`src/rtl/symcounter_pkg.sv`:
```
// Shared types and constants for the symbol-counter game: answer FSM states,
// 7-segment codes and the decimal split used by the answer-phase display.
package symcounter_pkg;

    typedef enum logic [1:0] {
        ST_IDLE   = 2'd0,
        ST_ANSWER = 2'd1,
        ST_CHECK  = 2'd2,
        ST_SHOW   = 2'd3
    } state_t;

    // Active-low patterns, bit7 = dp, bits6..0 = gfedcba
    localparam logic [7:0] SEG_BLANK = 8'hFF;
    localparam logic [7:0] SEG_P     = 8'h8C;
    localparam logic [7:0] SEG_F     = 8'h8E;
    localparam logic [7:0] SEG_DIGITS [10] = '{
        8'hC0, 8'hF9, 8'hA4, 8'hB0, 8'h99,
        8'h92, 8'h82, 8'hF8, 8'h80, 8'h90
    };

    localparam logic [7:0] MAX_GUESS   = 8'd99;
    localparam logic [3:0] DIGIT_BLANK = 4'hF;

    // Clamps to 99, then peels off the tens by constant compare-subtract.
    // Returns {tens, ones} as two 4-bit digits.
    function automatic logic [7:0] splitDecimal(input logic [7:0] value);
        logic [7:0] rest;
        logic [3:0] tens;
        rest = (value > MAX_GUESS) ? MAX_GUESS : value;
        tens = 4'd0;
        for (int t = 9; t >= 1; t--) begin
            if (tens == 4'd0 && rest >= 8'(t * 10)) begin
                tens = 4'(t);
                rest = rest - 8'(t * 10);
            end
        end
        return {tens, rest[3:0]};
    endfunction

endpackage

```
`src/rtl/seg7_digit.sv`:
```
// Maps one decimal digit to its active-low 7-segment pattern; values above 9
// produce a blank digit.
module seg7_digit
    import symcounter_pkg::*;
(
    input  logic [3:0] value,
    output logic [7:0] seg
);

    always_comb begin
        seg = SEG_BLANK;
        if (value <= 4'd9) begin
            seg = SEG_DIGITS[value];
        end
    end

endmodule

```
`src/rtl/answer_period.sv`:
```
// Answer-phase controller: timed guess entry with up/down/submit buttons,
// grading against the latched symbol count, result display and running score.
module answer_period
    import symcounter_pkg::*;
#(
    parameter int TIMEOUT_S = 10,
    parameter int SHOW_S    = 3
) (
    input  logic       Clk100M,
    input  logic       ResetN,
    input  logic       tick1Hz,
    input  logic       answerSig,
    input  logic [7:0] numSpecial,
    input  logic       btnUp,
    input  logic       btnDown,
    input  logic       btnSubmit,
    output logic [7:0] ansSeg0,
    output logic [7:0] ansSeg1,
    output logic [7:0] ansSeg2,
    output logic [7:0] ansSeg3,
    output logic       busy,
    output logic       correct,
    output logic       wrong,
    output logic [7:0] score,
    output logic       doneSig
);

    localparam logic [3:0] REMAIN_INIT = 4'(TIMEOUT_S - 1);
    localparam logic [7:0] SHOW_INIT   = 8'(SHOW_S);

    state_t     state, stateNxt;
    logic [7:0] guess, guessNxt;
    logic [7:0] target, targetNxt;
    logic [3:0] remain, remainNxt;
    logic [7:0] showCnt, showCntNxt;
    logic [7:0] scoreNxt;
    logic       passed, passedNxt;
    logic       upQ, downQ, submitQ;
    logic       upEdge, downEdge, submitEdge;
    logic       match;

    logic       correctNxt, wrongNxt, doneNxt, busyNxt;
    logic [3:0] digit3, digit2, digit1, digit0;
    logic [7:0] segRaw3, segRaw2, segRaw1, segRaw0, seg3Nxt;
    logic [7:0] splitVal;

    assign upEdge     = btnUp & ~upQ;
    assign downEdge   = btnDown & ~downQ;
    assign submitEdge = btnSubmit & ~submitQ;
    assign match      = (guess == target);

    // State register
    always_ff @(posedge Clk100M or negedge ResetN) begin
        if (!ResetN) begin
            state <= ST_IDLE;
        end else begin
            state <= stateNxt;
        end
    end

    // Next-state logic
    always_comb begin
        stateNxt = state;
        case (state)
            ST_IDLE:   if (answerSig) stateNxt = ST_ANSWER;
            ST_ANSWER: if (submitEdge || (tick1Hz && remain == 4'd0)) stateNxt = ST_CHECK;
            ST_CHECK:  stateNxt = ST_SHOW;
            ST_SHOW:   if (tick1Hz && showCnt <= 8'd1) stateNxt = ST_IDLE;
            default:   stateNxt = ST_IDLE;
        endcase
    end

    // Datapath next values; a submit edge swallows same-cycle up/down edges
    always_comb begin
        guessNxt   = guess;
        targetNxt  = target;
        remainNxt  = remain;
        showCntNxt = showCnt;
        scoreNxt   = score;
        passedNxt  = passed;
        case (state)
            ST_IDLE: begin
                if (answerSig) begin
                    targetNxt = numSpecial;
                    guessNxt  = 8'd0;
                    remainNxt = REMAIN_INIT;
                end
            end
            ST_ANSWER: begin
                if (!submitEdge) begin
                    if (upEdge && !downEdge && guess < MAX_GUESS) begin
                        guessNxt = guess + 8'd1;
                    end else if (downEdge && !upEdge && guess != 8'd0) begin
                        guessNxt = guess - 8'd1;
                    end
                end
                if (tick1Hz && remain != 4'd0) begin
                    remainNxt = remain - 4'd1;
                end
            end
            ST_CHECK: begin
                showCntNxt = SHOW_INIT;
                passedNxt  = match;
                if (match && score != 8'hFF) begin
                    scoreNxt = score + 8'd1;
                end
            end
            ST_SHOW: begin
                if (tick1Hz && showCnt != 8'd0) begin
                    showCntNxt = showCnt - 8'd1;
                end
            end
            default: ;
        endcase
    end

    // Output logic, computed from next values so every output is a register
    always_comb begin
        correctNxt = (state == ST_CHECK) && match;
        wrongNxt   = (state == ST_CHECK) && !match;
        doneNxt    = (state == ST_SHOW) && (stateNxt == ST_IDLE);
        busyNxt    = (stateNxt != ST_IDLE);
        digit3     = DIGIT_BLANK;
        digit2     = DIGIT_BLANK;
        digit1     = DIGIT_BLANK;
        digit0     = DIGIT_BLANK;
        splitVal   = 8'd0;
        case (stateNxt)
            ST_ANSWER, ST_CHECK: begin
                splitVal = splitDecimal(guessNxt);
                digit2   = remainNxt;
                digit1   = splitVal[7:4];
                digit0   = splitVal[3:0];
            end
            ST_SHOW: begin
                splitVal = splitDecimal(targetNxt);
                digit1   = splitVal[7:4];
                digit0   = splitVal[3:0];
            end
            default: ;
        endcase
        seg3Nxt = segRaw3;
        if (stateNxt == ST_SHOW) begin
            seg3Nxt = passedNxt ? SEG_P : SEG_F;
        end
    end

    seg7_digit u_digit3 (.value(digit3), .seg(segRaw3));
    seg7_digit u_digit2 (.value(digit2), .seg(segRaw2));
    seg7_digit u_digit1 (.value(digit1), .seg(segRaw1));
    seg7_digit u_digit0 (.value(digit0), .seg(segRaw0));

    // Button history tracks the inputs in every state so a held button never edges
    always_ff @(posedge Clk100M or negedge ResetN) begin
        if (!ResetN) begin
            guess   <= 8'd0;
            target  <= 8'd0;
            remain  <= 4'd0;
            showCnt <= 8'd0;
            score   <= 8'd0;
            passed  <= 1'b0;
            upQ     <= 1'b0;
            downQ   <= 1'b0;
            submitQ <= 1'b0;
            correct <= 1'b0;
            wrong   <= 1'b0;
            doneSig <= 1'b0;
            busy    <= 1'b0;
            ansSeg3 <= SEG_BLANK;
            ansSeg2 <= SEG_BLANK;
            ansSeg1 <= SEG_BLANK;
            ansSeg0 <= SEG_BLANK;
        end else begin
            guess   <= guessNxt;
            target  <= targetNxt;
            remain  <= remainNxt;
            showCnt <= showCntNxt;
            score   <= scoreNxt;
            passed  <= passedNxt;
            upQ     <= btnUp;
            downQ   <= btnDown;
            submitQ <= btnSubmit;
            correct <= correctNxt;
            wrong   <= wrongNxt;
            doneSig <= doneNxt;
            busy    <= busyNxt;
            ansSeg3 <= seg3Nxt;
            ansSeg2 <= segRaw2;
            ansSeg1 <= segRaw1;
            ansSeg0 <= segRaw0;
        end
    end

endmodule
```
`config.mk`:
```
export PLATFORM = asap7
export DESIGN_NAME = answer_period
export DESIGN_NICKNAME = d
export VERILOG_FILES = /design/src/rtl/symcounter_pkg.sv /design/src/rtl/seg7_digit.sv /design/src/rtl/answer_period.sv
export SDC_FILE = /design/constraint.sdc
export NUM_CORES = 1
export LEC_CHECK = 0
export ABC_AREA = 1
export BUFFER_PORTS_ARGS = -buffer_cell BUFx2_ASAP7_75t_R
export CELL_PAD_IN_SITES_DETAIL_PLACEMENT = 0
export CELL_PAD_IN_SITES_GLOBAL_PLACEMENT = 1
export CORE_ASPECT_RATIO = 1.4
export CORE_MARGIN = 1.5
export CORE_UTILIZATION = 52
export CORNER = BC
export DETAILED_ROUTE_END_ITERATION = 12
export GPL_TIMING_DRIVEN = 1
export PLACE_DENSITY = 0.87
export SKIP_CTS_REPAIR_TIMING = 1
export SLEW_MARGIN = 20
export SYNTH_ARGS = -nofsm -noshare
export SYNTH_HDL_FRONTEND = slang
export SYNTH_HIERARCHICAL = 1
export SYNTH_MINIMUM_KEEP_SIZE = 0
export SYNTH_SLANG_ARGS = --single-unit
```
`constraint.sdc`:
```
# times in ps, capacitances in fF
create_clock -name Clk100M -period 1230 [get_ports Clk100M]
set_clock_uncertainty 15 [all_clocks]
set_input_delay 0 -clock Clk100M [delete_from_list [all_inputs] [get_ports Clk100M]]
set_output_delay 0 -clock Clk100M [all_outputs]
set_load 3 [all_outputs]
```
==> flow_summary.yaml, run 1 <==
final_layout:
  multiInputGateArea_um2: 57.02
  area.growth.synth_to_final_pct: 16.44
  final_nets: 1025
  n_fill_cell: 1109
  n_antenna_cell: 0
  final_cell_area_um2: 113.4
  utilization_pct: 61.87
  drive_gt1_share_pct: 26.60
  regArea_um2: 29.57
critical_path:
  crit_required_ps: 1250
  crit_type: "reg2reg"
  cp_slowest_cell: "DFFASRHQNx1"
  rrSetupSlack_ps: 512
  slowest_delay_ps: 59
  arrival_ps: 738
  critPathLaunchType: "flop"
  end_kind: "flop"
  cp_max_fo: 14
grt:
  grt_max_degree: 44
  track_usage_pct: 7.555
  grt_pass1_vias: 6154
  grt_overflow: 0
  grt_pass1_wl_um: 2828
detailed_routing:
  wl_um: 1746
  wl_per_cell_um: 1.541
  drc: 0
  ant_nets: 0
  routed_via_density: 6.040
  vias: 6843
  first_pass_iters: 2
  drt_iter0_markers: 103
placement:
  placed_area_um2: 107.0
  place_congestion: 0.5528
  dpl_worst_slack_ps: 518.1
  port-buffer-count: 58
  dp_hpwl_um: 1409
timing:
  hold_viol_final: 0
  maxSlewHeadroom_pct: 65.49
  slew_violations: 0
  finalSetupTns_ps: 0
  worst_pin_slew_ps: 110.4
  timing.final.crit_share_pct: 58.37
  period_minus_slack_ps: 717.9
  setup_viol: 0
  rsz0062_at_grt: "no"
  fmax_mhz: 1393
  setup_ws_ps: 512.1
cts:
  ctsLongestPathBuffers: 2
  clock_latency_ps: 48
  cts_inserted_buffers: 9
  clkSlewWorstSetupHoldPaths_ps: 20
  cts_htree_levels: 3
  cts-root-buf: "BUFx4"
  clock_sinks: 78
  cts_tree: "built"
synth:
  synth.distinct_cells: 44
  syn_inst: 806
  synth_async_sr_flop_share_pct: 100.0
  seq_area_frac_synth_pct: 30.37
  synth_compound_area_share_pct: 25.49
  syn-cell-area_um2: 97.35
  synth_xor_area_share_pct: 6.844
  synth-main-ff-cell: "DFFASRHQNx1"
  ys_seq_elements: 78
  synth_comb_area_leader: "simple AND/OR/NAND/NOR gates"
  ys_warn_count: 36
  syn_avg_cell_area_um2: 0.1208
  synth_adder_area_share_pct: 0
  synthSimpleGateAreaFrac_pct: 26.24
die:
  die_h_um: 19.19
  start_util_pct: 53.13
  io_pins: 59
  fp-row-count: 59
  die_w_um: 14.56
  dieArea_um2: 279.4
  core-area_um2: 183.2
min_path:
  hp-class: "in2reg"
outcome:
  status: "complete, no violations"
job:
  cap_violations: 0
==> path summary, 6_finish.rpt <==
check / to / cells after the start / from
min in group asynchronous: remain[1] / 6 / ResetN
setup / recovery: ansSeg0[3] / 33 / state[1]
hold reg to reg: passed / 1 / passed
max in group asynchronous: ansSeg0[5] / 6 / ResetN
setup reg to reg: ansSeg0[3] / 33 / state[1]
hold / removal: target[2] / 6 / numSpecial[2]
==> Yosys cell counts, types with 4 or more instances <==
master / instances / area share, %
XNOR2x2: 13 / 2.1
NOR2x2: 10 / 1.5
INVx1: 166 / 7.5
AND4x1: 4 / 0.42
AO32x1: 6 / 0.72
AND2x2: 26 / 2.3
XOR2x2: 22 / 3.6
OR5x1: 4 / 0.48
DFFASRHQNx1: 78 / 30
OA21x2: 17 / 1.8
NAND2x2: 10 / 1.5
NOR3x1: 8 / 1.3
AOI21x1: 60 / 7.2
BUFx6f: 8 / 1.2
NOR2x1: 73 / 6.6
OAI21x1: 70 / 8.4
BUFx2: 9 / 0.67
AND3x1: 23 / 2.1
AO21x1: 45 / 4.0
INVx2: 13 / 0.78
TIEHIx1: 5 / 0.22
NAND3x1: 11 / 1.8
NAND2x1: 79 / 7.1
AOI211x1: 7 / 1.3
==> metal layers <==
metal	up-vias	track usage [%]	wire (um)
M1	2844	-	-
M4	43	1.061	60
M6	0	0	0
M2	3754	15.92	647
M7	-	0	0
M5	0	1.895	43
M3	202	17.43	994
==> kinds of logic after synthesis <==
kind of cell | after synthesis
AOI/OAI and AO/OA | 219
xor gates and xnor gates | 41
other | 5
DFF | 78
buffers and inverters | 204
and+or+nand+nor | 259
==> cells in the final DEF, fill, tap and decap left out, types with 3 or more instances in the layout <==
cell         instances
AO32x1               6
XOR2x1               3
INVx1              166
OR2x2                3
AND4x1               4
DFFASRHQNx1         78
XNOR2x1              3
INVx2               13
NOR2x1              73
OA211x2              3
AND5x1               3
TIEHIx1             94
AO21x2               3
AOI21x1             60
OR5x1                4
INVx4                4
XOR2x2              22
NOR3x1               8
AND2x2              26
NAND3x1             11
NOR2x2              10
OA21x2              17
BUFx2              123
AOI211x1             7
INVx3                3
AND3x1              23
AO21x1              45
XNOR2x2             13
OAI21x1             70
INVx5                3
NAND2x2             10
BUFx4                9
NAND2x1             79
==> layout make-up <==
| class | count | share of cell area (%) |
|---|---|---|
| inverters | 185 | 7.537 |
| repair buffers | 123 | 7.923 |
| multi-input cells | 519 | 50.30 |
| clock buffers | 12 | 1.183 |
| clock inverters | 4 | 0.3087 |
| flip-flops and latches | 78 | 26.08 |
| tie cells | 94 | 3.627 |
| well taps | 118 | 3.035 |
==> per-stage QoR <==
step,std cells,hold slack [ps]
after floorplan,895,-40.79
after global placement,1053,-12.25
after detailed placement,1053,-12.25
after CTS,1069,-64.59
after global routing,1133,2.610
final,1133,1.417
==> critical path, delay by kind of cell, from the launching register on <==
family / cells / cell delay, ps
xor gates and xnor gates: 2 / 63
buffers and inverters: 4 / 54
DFF: 1 / 59
AOI/OAI and AO/OA: 13 / 238
and+or+nand+nor: 14 / 263
==> sequential cells by signal, indices dropped and copies added, names as in the netlist, 2 cells and up <==
register and flops:
ansSeg1 8, guess 8, target 8, ansSeg3 8
ansSeg0 8, ansSeg2 8, showCnt 8, score 8
state 2, remain 4
Power of run 1 is not shown: default switching activity piles up to over one toggle a cycle in this logic, so the estimate is an artifact.
==> run 2, diff against run 1 <==
Settings changed: CORE_UTILIZATION 52 to 49, PLACE_DENSITY 0.87 to 0.83.
Clock period 1230 ps to 678 ps, I/O delays scaled along.
==> run 2 against run 1 <==
  * Setup slack lost 490 ps
  * Clock-buffer cell count grew 1
  * Final area grew 2.3%
  * Global-route usage shrank 0.23 points
  * Register-to-register slack lost 490 ps
  * Largest cell class unchanged
==> flow_summary.yaml, run 2 (synthesis gave the netlist of run 1 again) <==
outcome:
  status: "complete, no violations"
placement:
  place_congestion: 0.5517
  dp_hpwl_um: 1447
  dpl_worst_slack_ps: 10.20
  port-buffer-count: 58
  placed_area_um2: 108.7
final_layout:
  final_cell_mix: "INVx1 (166), BUFx2 (121), TIEHIx1 (94), DFFASRHQNx1 (78), NAND2x1 (77)"
  multiInputGateArea_um2: 57.15
  final_nets: 1053
  area.growth.synth_to_final_pct: 19.17
  drive_gt1_share_pct: 28.86
  regArea_um2: 29.57
  n_antenna_cell: 0
  final_cell_area_um2: 116.0
  n_fill_cell: 1139
  final_common_cell: "INVx1"
die:
  dieArea_um2: 293.4
  io_pins: 59
  die_h_um: 19.68
  fp-row-count: 61
  start_util_pct: 49.75
  core-area_um2: 195.7
  die_w_um: 14.91
detailed_routing:
  wl_per_cell_um: 1.524
  wl_um: 1776
  wl_m4_um: 78
  routed_via_density: 5.994
  wl_m2_um: 621
  vias: 6983
  route.m3.wl_um: 1024
  drc: 0
  drt_iter0_markers: 103
  ant_nets: 0
  first_pass_iters: 2
grt:
  grt_pass1_wl_um: 2891
  grt_max_degree: 50
  grt_overflow: 0
  grt_pass1_vias: 6385
  track_usage_pct: 7.324
critical_path:
  crit_type: "reg2reg"
  end_kind: "flop"
  arrival_ps: 672
  crit_required_ps: 697
  cp_max_fo: 7
  slowest_delay_ps: 47
  path_common_cell: "AOI21x1"
  r2r_cells: 33
  critPathLaunchType: "flop"
  cp_slowest_cell: "DFFASRHQNx1"
cts:
  cts_htree_levels: 3
  cts_inserted_buffers: 9
  ctsLongestPathBuffers: 2
  cts-root-buf: "BUFx4"
  clkSlewWorstSetupHoldPaths_ps: 18
  clock_sinks: 78
  clock_latency_ps: 47
  cts_tree: "built"
timing:
  maxSlewHeadroom_pct: 58.95
  worst_pin_slew_ps: 131.4
  slew_violations: 0
  fmax_mhz: 1531
  setup_ws_ps: 24.82
  hold_viol_final: 0
  finalSetupTns_ps: 0
  rsz0062_at_grt: "no"
  period_minus_slack_ps: 653.2
  timing.final.crit_share_pct: 96.34
  setup_viol: 0
job:
  cap_violations: 0
min_path:
  worstHoldPathCells: 6
  hp-class: "in2reg"
==> run 2: through the flow <==
stage / utilization, % / hold WS [ps] / instances
6_report: 59.29 / 1.600 / 1165
5_1_grt: 59.29 / 0.8697 / 1165
4_1_cts: 56.36 / -65.39 / 1091
3_5_place_dp: 55.55 / -11.97 / 1075
3_3_place_gp: 55.55 / -12.11 / 1075
2_1_floorplan: - / -40.79 / 895
==> run 2: final timing paths <==
kind / from / to / slack, ps
worst max-delay path: state[0] / ansSeg0[3] / 25
worst min-delay path: numSpecial[2] / target[2] / 2
worst max register to register: state[0] / ansSeg0[3] / 25
worst min register to register: passed / passed / 24
max in group asynchronous: ResetN / ansSeg0[0] / 580
min in group asynchronous: ResetN / passed / 2
==> run 2: metal layers <==
metal / track usage [%] / part of all wire (%) / vias to the layer above
M1: - / - / 2904
M2: 14.20 / 35 / 3820
M3: 17.56 / 58 / 208
M4: 1.087 / 4.4 / 51
M5: 2.242 / 2.9 / 0
M6: 0 / 0 / 0
M7: 0 / 0 / -
==> run 2: final cells by class <==
cell class	instances	area share, %
clock buffers	13	1.181
clock inverters	3	0.1885
inverters	185	7.365
multi-input cells	519	49.26
flip-flops and latches	78	25.49
well taps	122	3.066
tie cells	94	3.544
repair buffers	151	9.903
==> run 2: worst max-delay path, delay by kind of cell (launching register included) <==
kind	cells	cell delay (ps)
and+or+nand+nor	14	238
AOI/OAI and AO/OA	12	202
buffers and inverters	5	69
xor gates and xnor gates	2	58
DFF	1	47
Power of run 2 is left out for the same reason.
==> run 3, diff against run 2 <==
Settings changed: RECOVER_POWER set to 50.
==> run 3 against run 2 <==
  * Via count is the same
  * First-iteration DRC count is the same
  * Maximum frequency is the same
  * Hold slack is the same
  * Clock-buffer cell count is the same
  * Die area is the same
  * Final cell count is the same
  * Largest cell class unchanged
==> flow_summary.yaml, run 3 (synthesis gave the netlist of run 1 again) <==
outcome:
  status: "complete, no violations"
grt:
  grt_pass1_wl_um: 2891
  track_usage_pct: 7.324
  grt_overflow: 0
  grt_pass1_vias: 6385
  grt_max_degree: 50
detailed_routing:
  ant_nets: 0
  vias: 6983
  wl_m2_um: 621
  wl_per_cell_um: 1.524
  route.m3.wl_um: 1024
  routed_via_density: 5.994
  drc: 0
  first_pass_iters: 2
  wl_m4_um: 78
  wl_um: 1776
  drt_iter0_markers: 103
final_layout:
  multiInputGateArea_um2: 57.15
  final_cells: 1165
  n_fill_cell: 1138
  final_common_cell: "INVx1"
  n_antenna_cell: 0
  area.growth.synth_to_final_pct: 19.15
  drive_gt1_share_pct: 28.86
  final_cell_mix: "INVx1 (166), BUFx2 (122), TIEHIx1 (94), DFFASRHQNx1 (78), NAND2x1 (77)"
  regArea_um2: 29.57
  final_nets: 1053
timing:
  rsz0062_at_grt: "no"
  timing.final.crit_share_pct: 96.34
  period_minus_slack_ps: 653.2
  fmax_mhz: 1531
  hold_viol_final: 0
  maxSlewHeadroom_pct: 43.00
  slew_violations: 0
  finalSetupTns_ps: 0
  worst_pin_slew_ps: 182.4
  setup_viol: 0
die:
  fp-row-count: 61
  core-area_um2: 195.7
  start_util_pct: 49.75
  dieArea_um2: 293.4
  die_w_um: 14.91
  io_pins: 59
  die_h_um: 19.68
critical_path:
  arrival_ps: 672
  r2r_cells: 33
  r2r-end: "ansSeg0[3]"
  cp_max_fo: 7
  slowest_delay_ps: 47
  critPathLaunchType: "flop"
  rrSetupSlack_ps: 25
  end_kind: "flop"
  path_common_cell: "AOI21x1"
  crit_required_ps: 697
  r2r_start: "state[0]"
  cp_slowest_cell: "DFFASRHQNx1"
  crit_type: "reg2reg"
cts:
  clock_latency_ps: 47
  cts_htree_levels: 3
  clkSlewWorstSetupHoldPaths_ps: 18
  cts_tree: "built"
  ctsLongestPathBuffers: 2
  cts-root-buf: "BUFx4"
  clock_sinks: 78
  cts_inserted_buffers: 9
min_path:
  worstHoldPathCells: 6
  min-delay-start: "numSpecial[2]"
  holdPathEnd: "target[2]"
  hp-class: "in2reg"
placement:
  dp_hpwl_um: 1447
  port-buffer-count: 58
  place_congestion: 0.5517
  dp.cells: 1075
job:
  cap_violations: 0
==> run 3: cell count changes in the layout (fill, tap and decap cells not counted) <==
cell   previous run  this run
BUFx3            33        32
BUFx2           121       122
==> run 3: worst max-delay path, delay by kind of cell (launching register included) <==
family	cells	cell delay [ps]
AOI/OAI and AO/OA	12	202
xor gates and xnor gates	2	58
buffers and inverters	5	69
DFF	1	47
and+or+nand+nor	14	238
==> run 3: layer usage <==
layer	track usage (%)	share of wire, %
M2	14.20	35
M6	0	0
M3	17.56	58
M7	0	0
M5	2.242	2.9
M4	1.087	4.4
==> run 3: worst max path at each step <==
stage / startpoint / to / slack, ps
finish: state[0] / ansSeg0[3] / 25
CTS: state[0] / ansSeg1[4] / 6
detailed placement: state[0] / ansSeg1[4] / 10
global route: state[0] / ansSeg0[1] / 0.7
global placement: state[0] / ansSeg1[4] / 14
floorplan: state[1] / ansSeg0[6] / 40
==> run 3: cell type report <==
cell class / instances / area share [%]
multi-input cells: 519 / 49.27
flip-flops and latches: 78 / 25.49
repair buffers: 151 / 9.892
inverters: 185 / 7.366
tie cells: 94 / 3.545
well taps: 122 / 3.067
clock buffers: 13 / 1.182
clock inverters: 3 / 0.1885
==> run 3: per-stage QoR <==
step,setup WS (ps),utilization [%],area (um^2),hold slack (ps)
after floorplan,40.41,-,101.2,-40.79
after global placement,13.98,55.55,108.7,-12.11
after detailed placement,10.20,55.55,108.7,-11.97
after CTS,5.786,56.36,110.3,-65.39
after global routing,0.6823,59.28,116.0,0.8697
final,24.82,59.28,116.0,1.600
Power of run 3 is left out for the same reason.
